**src/rtl/i2c_pkg.sv**
```systemverilog
// Shared definitions for the I2C register slave: FSM state encoding,
// acknowledge levels and the R/W bit encoding.
package i2c_pkg;

  typedef enum logic [3:0] {
    ST_IDLE      = 4'd0,
    ST_DEV_ADDR  = 4'd1,
    ST_ADDR_ACK  = 4'd2,
    ST_REG_ADDR  = 4'd3,
    ST_REG_ACK   = 4'd4,
    ST_WRITE     = 4'd5,
    ST_WRITE_ACK = 4'd6,
    ST_READ      = 4'd7,
    ST_READ_ACK  = 4'd8
  } state_t;

  localparam logic ACK      = 1'b0;
  localparam logic NACK     = 1'b1;
  localparam logic RW_WRITE = 1'b0;
  localparam logic RW_READ  = 1'b1;

endpackage

```
**src/rtl/i2c_bus_sync.sv**
```systemverilog
// Two-flop synchroniser for SCL/SDA plus one history stage for edge,
// START and STOP detection. Everything resets to the idle-bus level (1).
module i2c_bus_sync (
  input  logic clk,
  input  logic rst_n,
  input  logic scl_in,
  input  logic sda_in,
  output logic scl,
  output logic sda,
  output logic scl_rise,
  output logic scl_fall,
  output logic start,
  output logic stop
);

  logic [1:0] scl_ff;
  logic [1:0] sda_ff;
  logic       scl_d;
  logic       sda_d;

  always_ff @(posedge clk) begin
    if (!rst_n) begin
      scl_ff <= 2'b11;
      sda_ff <= 2'b11;
      scl_d  <= 1'b1;
      sda_d  <= 1'b1;
    end else begin
      scl_ff <= {scl_ff[0], scl_in};
      sda_ff <= {sda_ff[0], sda_in};
      scl_d  <= scl_ff[1];
      sda_d  <= sda_ff[1];
    end
  end

  assign scl      = scl_ff[1];
  assign sda      = sda_ff[1];
  assign scl_rise = scl & ~scl_d;
  assign scl_fall = ~scl & scl_d;
  // SDA may only move while SCL is high (before and after) for START/STOP
  assign start    = scl & scl_d & sda_d & ~sda;
  assign stop     = scl & scl_d & ~sda_d & sda;

endmodule

```
**src/rtl/i2c_reg_slave.sv**
```systemverilog
// I2C slave exposing a small register file with auto-incrementing pointer.
//
// state        | meaning
// IDLE         | waiting for START, SDA released
// DEV_ADDR     | shifting in 7-bit device address + R/W
// ADDR_ACK     | driving ACK for the device address
// REG_ADDR     | shifting in register index
// REG_ACK      | driving ACK for the register index
// WRITE        | shifting in a data byte
// WRITE_ACK    | driving ACK for a data byte
// READ         | shifting out regs[pointer], MSB first
// READ_ACK     | sampling master ACK/NACK
module i2c_reg_slave
  import i2c_pkg::*;
#(
  parameter logic [6:0] DEV_ADDR = 7'h33,
  parameter int         NUM_REGS = 3,
  parameter int         DATA_W   = 6
) (
  input  logic                       clk,
  input  logic                       rst_n,
  input  logic                       ena,
  input  logic                       scl_in,
  input  logic                       sda_in,
  output logic                       sda_oe,
  output logic [NUM_REGS*DATA_W-1:0] regs,
  output logic                       wr_strobe,
  output logic [7:0]                 wr_addr,
  output logic                       busy
);

  state_t     state;
  logic [3:0] cnt;
  logic [7:0] sr;
  logic [7:0] ptr;
  logic       rw;
  logic       mack;

  logic scl, sda, scl_rise, scl_fall, start, stop;

  logic [7:0] rx_byte;
  logic [7:0] rd_byte;
  logic [7:0] ptr_next;

  i2c_bus_sync u_sync (
    .clk      (clk),
    .rst_n    (rst_n),
    .scl_in   (scl_in),
    .sda_in   (sda_in),
    .scl      (scl),
    .sda      (sda),
    .scl_rise (scl_rise),
    .scl_fall (scl_fall),
    .start    (start),
    .stop     (stop)
  );

  assign rx_byte  = {sr[6:0], sda};
  assign ptr_next = (ptr == 8'(NUM_REGS - 1)) ? 8'd0 : ptr + 8'd1;

  always_comb begin
    rd_byte = '0;
    rd_byte[DATA_W-1:0] = regs[ptr*DATA_W +: DATA_W];
  end

  always_ff @(posedge clk) begin
    if (!rst_n) begin
      state     <= ST_IDLE;
      cnt       <= 4'd0;
      sr        <= 8'd0;
      ptr       <= 8'd0;
      rw        <= RW_WRITE;
      mack      <= NACK;
      sda_oe    <= 1'b0;
      regs      <= '0;
      wr_strobe <= 1'b0;
      wr_addr   <= 8'd0;
      busy      <= 1'b0;
    end else begin
      wr_strobe <= 1'b0;
      if (!ena) begin
        state  <= ST_IDLE;
        cnt    <= 4'd0;
        sda_oe <= 1'b0;
        busy   <= 1'b0;
      end else if (start) begin
        // busy is kept across a repeated START until the address is judged
        state  <= ST_DEV_ADDR;
        cnt    <= 4'd0;
        sda_oe <= 1'b0;
      end else if (stop) begin
        state  <= ST_IDLE;
        cnt    <= 4'd0;
        sda_oe <= 1'b0;
        busy   <= 1'b0;
      end else begin
        case (state)
          ST_IDLE: ;
          ST_DEV_ADDR: begin
            if (scl_rise && cnt != 4'd8) begin
              sr  <= rx_byte;
              cnt <= cnt + 4'd1;
            end else if (scl_fall && cnt == 4'd8) begin
              cnt <= 4'd0;
              if (sr[7:1] == DEV_ADDR) begin
                rw     <= sr[0];
                sda_oe <= 1'b1;
                busy   <= 1'b1;
                state  <= ST_ADDR_ACK;
              end else begin
                busy  <= 1'b0;
                state <= ST_IDLE;
              end
            end
          end
          ST_ADDR_ACK: begin
            if (scl_fall) begin
              cnt <= 4'd0;
              if (rw == RW_READ) begin
                sr     <= rd_byte;
                sda_oe <= ~rd_byte[7];
                state  <= ST_READ;
              end else begin
                sda_oe <= 1'b0;
                state  <= ST_REG_ADDR;
              end
            end
          end
          ST_REG_ADDR: begin
            if (scl_rise && cnt != 4'd8) begin
              sr  <= rx_byte;
              cnt <= cnt + 4'd1;
            end else if (scl_fall && cnt == 4'd8) begin
              cnt <= 4'd0;
              if (9'(sr) < 9'(NUM_REGS)) begin
                ptr    <= sr;
                sda_oe <= 1'b1;
                state  <= ST_REG_ACK;
              end else begin
                busy  <= 1'b0;
                state <= ST_IDLE;
              end
            end
          end
          ST_REG_ACK: begin
            if (scl_fall) begin
              sda_oe <= 1'b0;
              cnt    <= 4'd0;
              state  <= ST_WRITE;
            end
          end
          ST_WRITE: begin
            if (scl_rise && cnt != 4'd8) begin
              sr  <= rx_byte;
              cnt <= cnt + 4'd1;
              if (cnt == 4'd7) begin
                regs[ptr*DATA_W +: DATA_W] <= rx_byte[DATA_W-1:0];
                wr_strobe <= 1'b1;
                wr_addr   <= ptr;
                ptr       <= ptr_next;
              end
            end else if (scl_fall && cnt == 4'd8) begin
              cnt    <= 4'd0;
              sda_oe <= 1'b1;
              state  <= ST_WRITE_ACK;
            end
          end
          ST_WRITE_ACK: begin
            if (scl_fall) begin
              sda_oe <= 1'b0;
              cnt    <= 4'd0;
              state  <= ST_WRITE;
            end
          end
          ST_READ: begin
            // bit 7 was put on the bus on entry; each fall presents the next bit
            if (scl_rise && cnt != 4'd8) begin
              cnt <= cnt + 4'd1;
            end else if (scl_fall && cnt == 4'd8) begin
              cnt    <= 4'd0;
              sda_oe <= 1'b0;
              ptr    <= ptr_next;
              state  <= ST_READ_ACK;
            end else if (scl_fall && cnt != 4'd0) begin
              sr     <= {sr[6:0], 1'b0};
              sda_oe <= ~sr[6];
            end
          end
          ST_READ_ACK: begin
            if (scl_rise) begin
              mack <= sda;
            end else if (scl_fall) begin
              cnt <= 4'd0;
              if (mack == ACK) begin
                sr     <= rd_byte;
                sda_oe <= ~rd_byte[7];
                state  <= ST_READ;
              end else begin
                sda_oe <= 1'b0;
                busy   <= 1'b0;
                state  <= ST_IDLE;
              end
            end
          end
          default: begin
            sda_oe <= 1'b0;
            busy   <= 1'b0;
            state  <= ST_IDLE;
          end
        endcase
      end
    end
  end

endmodule

```
**config.mk**
```make
export PLATFORM = asap7
export DESIGN_NAME = i2c_reg_slave
export DESIGN_NICKNAME = d
export VERILOG_FILES = /design/src/rtl/i2c_pkg.sv /design/src/rtl/i2c_bus_sync.sv /design/src/rtl/i2c_reg_slave.sv
export SDC_FILE = /design/constraint.sdc
export NUM_CORES = 1
export LEC_CHECK = 0
export ABC_AREA = 1
export BUFFER_PORTS_ARGS = -buffer_cell BUFx2_ASAP7_75t_R
export CAP_MARGIN = 20
export CORE_UTILIZATION = 56
export CORNER = TC
export DETAILED_ROUTE_END_ITERATION = 10
export HOLD_SLACK_MARGIN = 8.0
export PLACE_DENSITY = 0.87
export SLEW_MARGIN = 10
export SYNTH_ARGS = -nofsm -noshare
export SYNTH_HDL_FRONTEND = slang
export SYNTH_SLANG_ARGS = --single-unit
```
**constraint.sdc**
```tcl
# times in ps, capacitances in fF
create_clock -name clk -period 340 [get_ports clk]
set_input_delay 34 -clock clk [delete_from_list [all_inputs] [get_ports clk]]
set_output_delay 34 -clock clk [all_outputs]
set_load 5 [all_outputs]
```
* Word level (Yosys, flattened, before mapping)
Cells that the tools add are included.
** Word-level totals
- Memory bits (writable) :: 0
- Memories kept :: 0
- Register bits :: 61
- Bits in latches :: 0
- Bits in read-only memories :: 0
- Logic and storage cells :: 201
** Operators by class
- Bitwise gates (word level) :: 19
- Multiplexer cells :: 74
- $add $sub $neg :: 3
- $mul :: 1
- Magnitude comparators :: 1
- Shift-type cells :: 3
- Equal/unequal tests :: 58
- Reductions and logical operators :: 26
- Div/mod/pow operators :: 0
** Operator list (count)
- 8-bit two-way mux :: 17
- 4-bit two-way mux :: 16
- 4-bit != test, second input constant :: 12
- 13-bit AND reduction :: 3
- 2-bit != test, second input constant :: 19
- 11-bit negation with 34-bit output :: 1
- 6-bit by 34-bit variable shift with 18-bit output, first input constant :: 1
- 6-bit by 34-bit indexed part select with 18-bit output :: 1
- 4-bit case mux with 8 select lines :: 1
- 8-bit case mux with 4 select lines :: 1
- 1-bit two-way mux :: 30
- 3-bit != test, second input constant :: 10
- 8-bit case mux with 3 select lines :: 1
- 4-bit by 3-bit == test with 1-bit output, second input constant :: 5
- 18-bit bitwise mux :: 1
- 18-bit by 12-bit indexed part select with 6-bit output :: 1
- 15-bit AND reduction :: 1
- 1-bit inverter :: 12
- 4-bit case mux with 3 select lines :: 1
- 6-bit OR reduction :: 2
- 11-bit AND reduction :: 1
- 8-bit by 2-bit multiplier with 10-bit output, second input constant :: 1
- 10-bit AND reduction :: 1
- 3-bit two-way mux :: 3
- 27 further kinds :: 43

* Depth between registers and ports, before layout
Gate-level depths: netlist (run 1).
- Word-level depth :: 8
- Gate-level depth with buffers :: 13
- Depth with buffers taken out :: 12

* Cells and area by module
Synthesis (run 1) repeated with hierarchy kept, for this count alone.
** Unflattened totals
- Cell total of the unflattened synthesis :: 606
- Area, all modules :: 68.424 um^2
** By module, submodules not included
- i2c_reg_slave :: area an instance 64.866 um^2, instances 1, seq. area each 16.038 um^2, cells an instance 580
- i2c_bus_sync :: area an instance 3.558 um^2, instances 1, seq. area each 1.750 um^2, cells an instance 26

* Least setup slack after synthesis (run 1)
OpenSTA, ideal clock, no wires.
- Path type :: register to register
- From :: register state[0]
- To :: register ptr[6]
- Buffers on the path :: 1
- Cell stages (with the launch flop) :: 12
- Slack :: 2.0 ps
- Period minus slack after synthesis :: 338.0 ps
- Data arrival time :: 319.7 ps
- Path through :: DFFHQNx1 -> INVx4 -> NAND2x2 -> NOR2x2 -> NAND2x2 -> INVx2 -> NAND2x1 -> NAND3x1 -> NOR2x2 -> BUFx3 -> AND2x2 -> OA21x2
** On the way
- Word-level cells in the longest chain between the ends :: 3
- Elaborated cells between the ends (all ways) :: 13
** RTL lines
- start: declaration :: line i2c_reg_slave.sv:32 : state_t state;
- start signal: assignment :: line i2c_reg_slave.sv:68 : state <= ST_IDLE;
- start signal: assignment :: line i2c_reg_slave.sv:82 : state <= ST_IDLE;
- start signal: assignment :: line i2c_reg_slave.sv:88 : state <= ST_DEV_ADDR;
- 4-bit by 3-bit == test with 1-bit output / 4-bit by 2-bit == test with 1-bit output (equally long branches) :: line i2c_reg_slave.sv:97 : case (state)
- 2-bit != test (no source line) / 3-bit nonzero test (equally long branches)
- 11-bit AND reduction (no source line)
- end signal: assignment :: line i2c_reg_slave.sv:136 : ptr <= sr;
- end signal: assignment :: line i2c_reg_slave.sv:160 : ptr <= ptr_next;
- end signal: assignment :: line i2c_reg_slave.sv:182 : ptr <= ptr_next;
- end: declaration :: line i2c_reg_slave.sv:35 : logic [7:0] ptr;
Several ways; a longest one is shown, not always the timed one.
A chain may end at the register's enable or synchronous reset.

* Final worst setup path (run 1)
- From :: register ptr[3]
- To :: register regs[8]
** On the way
- Word-level cells in the longest chain between the ends :: 4
- Elaborated cells between the ends (all ways) :: 5
** RTL lines
- 8-bit by 2-bit multiplier with 10-bit output * :: line i2c_reg_slave.sv:157 : regs[ptr*DATA_W +: DATA_W] <= rx_byte[DATA_W-1:0];
- 11-bit negation with 34-bit output * :: line i2c_reg_slave.sv:157
- 6-bit by 34-bit indexed part select with 18-bit output / 6-bit by 34-bit variable shift with 18-bit output (equally long branches) :: line i2c_reg_slave.sv:157
- 18-bit bitwise mux * :: line i2c_reg_slave.sv:157
- end signal: indexed assignment :: line i2c_reg_slave.sv:157
- end: declaration :: line i2c_reg_slave.sv:26 : output logic [NUM_REGS*DATA_W-1:0] regs,
Mark *: on every way between the ends. The rest lies on a longest branch, timed or not.

==> results of run 1 <==
final cells by class:
| class | count | share of cell area |
|---|---|---|
| Inverter | 96 | 0.0555 |
| Sequential cell | 61 | 0.223 |
| Clock inverter | 1 | 0.00128 |
| Multi-Input combinational cell | 421 | 0.570 |
| Timing Repair Buffer | 96 | 0.0998 |
| Clock buffer | 15 | 0.0219 |
| Tap cell | 80 | 0.0292 |
synthesized netlist by cell type, types with 5 or more instances:
cell type	instances	area, um^2
NOR2x2	17	2.48
AO21x1	33	2.89
NOR3x1	7	1.12
AND2x2	25	2.19
OAI21x1	36	4.20
OAI22x1	6	0.875
OR3x1	14	1.22
XOR2x2	9	1.44
NOR2x1	67	5.86
OA21x2	31	3.16
AOI21x1	35	4.08
AO221x1	5	0.729
INVx2	7	0.408
INVx1	88	3.85
BUFx2	12	0.875
DFFHQNx1	61	17.8
NAND2x2	6	0.875
NAND3x1	17	2.73
AND3x1	22	1.92
NAND2x1	60	5.25
through the flow:
step | total power, mW | utilization | hold WS [ps] | instances | cell area, um^2
after detailed placement | 0.241 | 0.634 | 46.3 | 734 | 75.8
final | 0.405 | 0.669 | 11.8 | 770 | 79.9
after global routing | 0.414 | 0.669 | 8.27 | 770 | 79.9
after CTS | 0.406 | 0.654 | 10.3 | 755 | 78.2
after global placement | 0.241 | 0.634 | 46.6 | 734 | 75.8
after floorplan | 0.238 | - | 36.6 | 599 | 69.2
flip-flops by register name (all words and copies together), names as in the netlist, 2 cells and up:
| signal | count |
|---|---|
| ptr | 8 |
| wr_addr | 8 |
| regs | 18 |
| sr | 8 |
| cnt | 4 |
| u_sync.sda_ff | 2 |
| u_sync.scl_ff | 2 |
| state | 4 |
per-layer routing:
metal	up-vias	wire, um
M5	0	23
M7	-	0
M3	307	811
M2	2823	506
M1	2125	-
M6	0	0
M4	31	140
power by group through the flow:
stage	sequential (mW)	combinational [mW]	clock, mW
floorplan	0.222	0.0160	0
global placement	0.222	0.0189	0
detailed placement	0.222	0.0192	0
CTS	0.213	0.0201	0.172
global route	0.213	0.0215	0.179
finish	0.213	0.0206	0.171
how the worst max path moves through the flow:
| stage | endpoint | startpoint | slack (ps) |
|---|---|---|---|
| finish | regs[8]$_SDFFE_PN0P_ | ptr[3]$_SDFFE_PN0P_ | 3 |
| global route | regs[16]$_SDFFE_PN0P_ | ptr[3]$_SDFFE_PN0P_ | -5 |
| CTS | regs[8]$_SDFFE_PN0P_ | ptr[3]$_SDFFE_PN0P_ | 4 |
| detailed placement | regs[11]$_SDFFE_PN0P_ | ptr[3]$_SDFFE_PN0P_ | 0.2 |
| global placement | state[1]$_SDFFE_PP0P_ | state[2]$_SDFFE_PP0P_ | 7 |
| floorplan | ptr[6]$_SDFFE_PN0P_ | state[0]$_SDFFE_PN0P_ | 2 |
worst reg2reg max path: stages, from the launching register on:
cell,delay (ps)
DFFHQNx1,68
BUFx6f,28
OAI21x1,18
NAND2x1,23
XOR2x2,34
INVx1,16
NOR2x2,16
BUFx3,23
NAND2x1,23
NOR2x1,26
INVx1,22
OAI21x1,13
AOI21x1,13
cells by family (layout without fill, tap and decap cells):
family / count (synthesis) / after routing / synth area share
buffers and inverters: 117 / 208 / 0.0918
AO/OA/AOI/OAI: 158 / 158 / 0.254
XOR/XNOR: 13 / 13 / 0.0305
AND/OR/NAND/NOR: 250 / 250 / 0.367
flip-flops: 61 / 61 / 0.257
repair_timing:
item | 4_1_cts | 5_1_grt
gates cloned | 0 | 1
pin swaps | 0 | 16
endpoints found under the setup margin | 4 | 25
resized for setup | 1 | 12
hold endpoints to repair | 5 | 1
hold buffers | 4 | 1
setup buffers | 1 | 13
==> flow_summary.ini, run 1 <==
[min_path]
worst_hold_path.num_cells = 3
hold_path_startpoint = sda_in
worst_hold_path.endpoint = u_sync.sda_ff[0]$_SDFF_PN1_
holdCritPathClass = in2reg

[routing]
drt_iter0_markers = 117
drt_pre_antenna_iters = 4
routed-via-count = 5286
drt-total-wl_um = 1480
drc_errors = 0
avgViaCountPerCell = 6.86
drt.antenna.violating_nets = 0
wire_per_inst_um = 1.92

[setup_path]
critical_path_class = reg2reg
regToRegEndpoint = regs[8]$_SDFFE_PN0P_
critical_path.startpoint_type = register
cpMaxStageDelayCell = DFFHQNx1
critical-path-top-delay-family = buffers and inverters
required_ps = 388
crit_path_max_fanout = 6
critPathCaptureType = register
r2r_cells = 12
ordered_list_of_cells_on_the_worst_path = BUFx6f, OAI21x1, NAND2x1, XOR2x2, INVx1, NOR2x2, BUFx3, NAND2x1, NOR2x1, INVx1, OAI21x1, AOI21x1
max_stage_delay_ps = 68
ff2ff_setup_slack_ps = 3
worst_r2r_startpoint = ptr[3]$_SDFFE_PN0P_
cp.depth = 12
critical_path_buf_inv_count = 4
timing.critical_path.arrival_ps = 385

[power_and_ir_drop]
power_per_cell_area_mw_per_mm2 = 5070
power_frac_seq = 0.526
pwr-share-comb = 0.051
net-switching-power_mw = 0.0925
clock_network_fraction_of_total_power = 0.423
power.static_leakage_nw = 86.1
internal_power_mw = 0.312
swShare = 0.228
ir_drop_mv = 4.35

[finish]
ff_latch_area_um2 = 17.8
diodes = 0
total_nets_final = 690
areaGrowthSynthToFinish_pct = 15.4
post_route_cells_drive_above_1_share = 0.332
final.fill_count = 583
layout.cells.most_common_list = INVx1 (83), NOR2x1 (66), NAND2x1 (60), DFFHQNx1 (59), BUFx3 (54)
most_common_cell_after_layout_fill_and_taps_aside = INVx1
multi_input_logic_area_um2 = 45.5

[synthesis]
synth_cells = 599
synth.yosys.warnings = 1
postSynthAreaPerCell_um2 = 0.116
postSynthNetCount = 604
mappedNetlistArea_um2 = 69.2
synth.ff_latch_count = 61
synth_flop_cell = DFFHQNx1
sequential_fraction_of_the_synthesis_area = 0.257
yosys.cell_types.count = 39
async_flop_share = 0

[place]
dp_slack_ps = 0.223
port_buffers = 33
post-dp-hpwl_um = 1150
placer_s_final_routability_congestion_estimate = 0.568

[global_route]
number_of_global_route_vias_before_repair = 5107
grt_util_m4 = 0.0328
largest_net_degree_at_the_start_of_global_routing = 32
grt_util_all_layers = 0.104
total_congestion_overflow_after_global_routing = 0
grt.m2_usage = 0.212
globalRoutem3Util = 0.236
global_route_hottest_layer = M3
global_route_wire_length_before_repair_um = 2380

[clock_tree]
number_of_buffers_added_by_the_clock_tree_synthesis_step = 9
cts.root.buffer_cell = BUFx4
clkSinkCount = 61
h_tree_depth = 3
max-clock-path-buffers = 2
clock_latency_at_the_later_pin_of_the_worst_skew_pair_ps = 64
tritoncts = built
worst_setup_hold_path_clk_slew_ps = 22

[timing]
final_period_minus_worst_setup_slack_ps = 337
setup_repair_after_global_routing_missed_its_margin = yes
final_hold_violating_endpoints = 0
slew_headroom = 0.654
setup_tns_final_ps = 0
final-max-slew-violation-count = 0
final.setup.worst_slack_ps = 2.88
final_clock_period_utilization_by_the_worst_path = 0.992
final.setup_skew_ps = 4.39
final-setup-viol-count = 0
tightestPinTransition_ps = 111
fmax_mhz = 2970

[outcome]
status = complete, no violations

[floorplan]
die-height_um = 13.1
rows = 40
coreArea_um2 = 120
die_width_um = 13.1
floorplan.initialDensity = 0.579
area_of_the_die_um2 = 172
i_o_pin_count = 34

[job]
maxCapViolations = 0
(Power assumes the default switching activity.)
==> run 2: changes to the inputs <==
Settings changed: ABC_AREA 1 to default, CORE_UTILIZATION 56 to 55.
==> run 2 against run 1 <==
Effect of this change: global-route usage grew 0.10 points; clock-buffer cell count down 1; via count is 6.4% lower; register-to-register slack about the same; final cell count shrank 18%; sequential share of layout area rose by 4.7 points; routed wire length fell by 13%; final area fell by 18%; flip-flop and latch count stayed put.
==> flow_summary.ini, run 2 <==
[routing]
routed-via-count = 4946
wire_per_inst_um = 2.04
drc_errors = 0
avgViaCountPerCell = 7.80
drt_iter0_markers = 185
drt.antenna.violating_nets = 0
drt_pre_antenna_iters = 4
drt-total-wl_um = 1300

[synthesis]
synth.top_cells.by_count = INVx1 (65), DFFHQNx1 (61), NAND2x1 (53)
sequential_fraction_of_the_synthesis_area = 0.303
synth_cells = 507
yosysMostFrequentCell = INVx1
synth.ff_latch_count = 61
postSynthAreaPerCell_um2 = 0.116
async_flop_share = 0
yosys.cell_types.count = 37
synth_top_area_frac = 0.303
netlist_top_cells_area = DFFHQNx1 (30%), OA211x2 (7.9%), NAND2x1 (7.9%)
synth_flop_cell = DFFHQNx1
mappedNetlistArea_um2 = 58.7
synth.yosys.warnings = 1
yosysTopAreaCell = DFFHQNx1
postSynthNetCount = 512

[clock_tree]
h_tree_depth = 3
clock_latency_at_the_later_pin_of_the_worst_skew_pair_ps = 65
cts_post_setup_buffers_inserted = 0
tritoncts = built
clkSinkCount = 61
number_of_buffers_added_by_the_clock_tree_synthesis_step = 9
cts.root.buffer_cell = BUFx2
max-clock-path-buffers = 2
worst_setup_hold_path_clk_slew_ps = 32

[floorplan]
rows = 37
die_width_um = 12.3
floorplan.initialDensity = 0.573
coreArea_um2 = 102
die-height_um = 12.3
i_o_pin_count = 34
area_of_the_die_um2 = 152

[finish]
multi_input_logic_area_um2 = 35.0
total_nets_final = 561
final.fill_count = 517
ff_latch_area_um2 = 17.8
diodes = 0
areaGrowthSynthToFinish_pct = 12.3
layout.cells.most_common_list = INVx1 (65), DFFHQNx1 (60), NAND2x1 (53), BUFx2 (49)
post_route_cells_drive_above_1_share = 0.395
most_common_cell_after_layout_fill_and_taps_aside = INVx1
top_register = regs
post-route-util = 0.643
largest_register_ff_count = 18
layout.cells.non_filler = 634

[setup_path]
ff2ff_setup_slack_ps = 4
critPathCaptureType = register
critical-path-top-delay-family = simple AND/OR/NAND/NOR gates
max_stage_delay_ps = 65
ordered_list_of_cells_on_the_worst_path = BUFx6f, NAND3x2, OR4x2, OA211x2, AO221x1, OR2x2, OR4x1, AND3x2
required_ps = 403
critical_path_class = reg2reg
crit_path_max_fanout = 8
timing.critical_path.arrival_ps = 399
cpMaxStageDelayCell = DFFHQNx1
critical_path_buf_inv_count = 1
critical_path.startpoint_type = register

[min_path]
holdCritPathClass = in2reg

[global_route]
grt_util_all_layers = 0.105
largest_net_degree_at_the_start_of_global_routing = 26
global_route_wire_length_before_repair_um = 2100
number_of_global_route_vias_before_repair = 4492
total_congestion_overflow_after_global_routing = 0

[place]
placer_s_final_routability_congestion_estimate = 0.576
port_buffers = 33
place_inst = 612
post-dp-hpwl_um = 950

[power_and_ir_drop]
power.static_leakage_nw = 73.8
power_per_cell_area_mw_per_mm2 = 6120
ir_drop_mv = 3.12

[outcome]
status = complete, no violations

[timing]
final_clock_period_utilization_by_the_worst_path = 0.989
final_period_minus_worst_setup_slack_ps = 336
tightestPinTransition_ps = 85.2
setup_repair_after_global_routing_missed_its_margin = no
final_hold_violating_endpoints = 0
final.setup_skew_ps = 5.79
final-setup-viol-count = 0
setup_tns_final_ps = 0
slew_headroom = 0.734
fmax_mhz = 2980
final-max-slew-violation-count = 0

[job]
maxCapViolations = 0
==> run 2: cell types whose count changed after synthesis, sizes merged, moves of 7 or more <==
cell,before,now
AOI21,35,7
INV,96,66
NOR3,7,0
NOR2,84,14
AO21,33,24
NAND3,18,4
OAI21,36,6
NAND2,66,53
XOR2,11,4
OA211,3,40
AND4,4,18
AND3,24,42
BUF,21,37
OR2,2,12
==> run 2: path summary, 6_finish.rpt <==
check / depth (start not counted) / endpoint / startpoint
min: 3 / state[0]$_SDFFE_PN0P_ / ena
max: 8 / state[1]$_SDFFE_PP0P_ / cnt[1]$_SDFFE_PP0P_
min reg2reg: 1 / u_sync.sda_ff[1]$_SDFF_PN1_ / u_sync.sda_ff[0]$_SDFF_PN1_
max reg2reg: 8 / state[1]$_SDFFE_PP0P_ / cnt[1]$_SDFFE_PP0P_
==> run 2: logic make-up (layout without fill, tap and decap cells) <==
family          after synthesis  after routing  synth area share
simple gates                202            202             0.322
xor+xnor                      5              5            0.0137
buf+inv                     103            156             0.102
compound gates              136            136             0.259
flops                        61             61             0.303
==> run 2: metal layers <==
metal	global-route usage	wire length (um)	part of all wire
M6	0	0	0
M3	0.221	668	0.52
M5	0.0235	25	0.019
M7	0	0	0
M4	0.0302	166	0.13
M2	0.236	435	0.34
==> run 2: through the flow <==
stage               power, mW  cell area (um^2)  setup WS (ps)  hold slack [ps]
finish                  0.403              65.9           3.88             15.9
global route            0.413              65.9          0.767             10.0
detailed placement      0.239              63.5           6.64             46.6
CTS                     0.403              65.8           1.24             14.9
global placement        0.239              63.5           7.44             46.4
floorplan               0.236              58.7           4.71             35.9
==> run 2: worst register-to-register path, stage delays in order (launching register included) <==
cell and delay [ps]:
DFFHQNx1 65, BUFx6f 25, NAND3x2 11, OR4x2 60, OA211x2 42, AO221x1 35, OR2x2 36, OR4x1 41
AND3x2 20
==> run 2: report_power, final <==
part	leakage (nW)	switching, mW	internal, mW	total (mW)
logic	58.1	0.0112	0.00748	0.0188
clock network	2.29	0.0798	0.0918	0.172
registers	13.4	0.00117	0.212	0.213
==> run 2: timing repair <==
item | 4_1_cts | 5_1_grt
hold buffers | 7 | 0
resized for setup | 0 | 5
endpoints found under the setup margin | 0 | 16
endpoints found under the hold margin | 7 | 0
==> run 2: area by class of cell <==
cell class,count,area share
multi-input cells,343,0.530
flip-flops and latches,61,0.270
repair buffers,75,0.0955
inverters,66,0.0440
well taps,74,0.0327
clock buffers,14,0.0263
clock inverters,1,0.00111
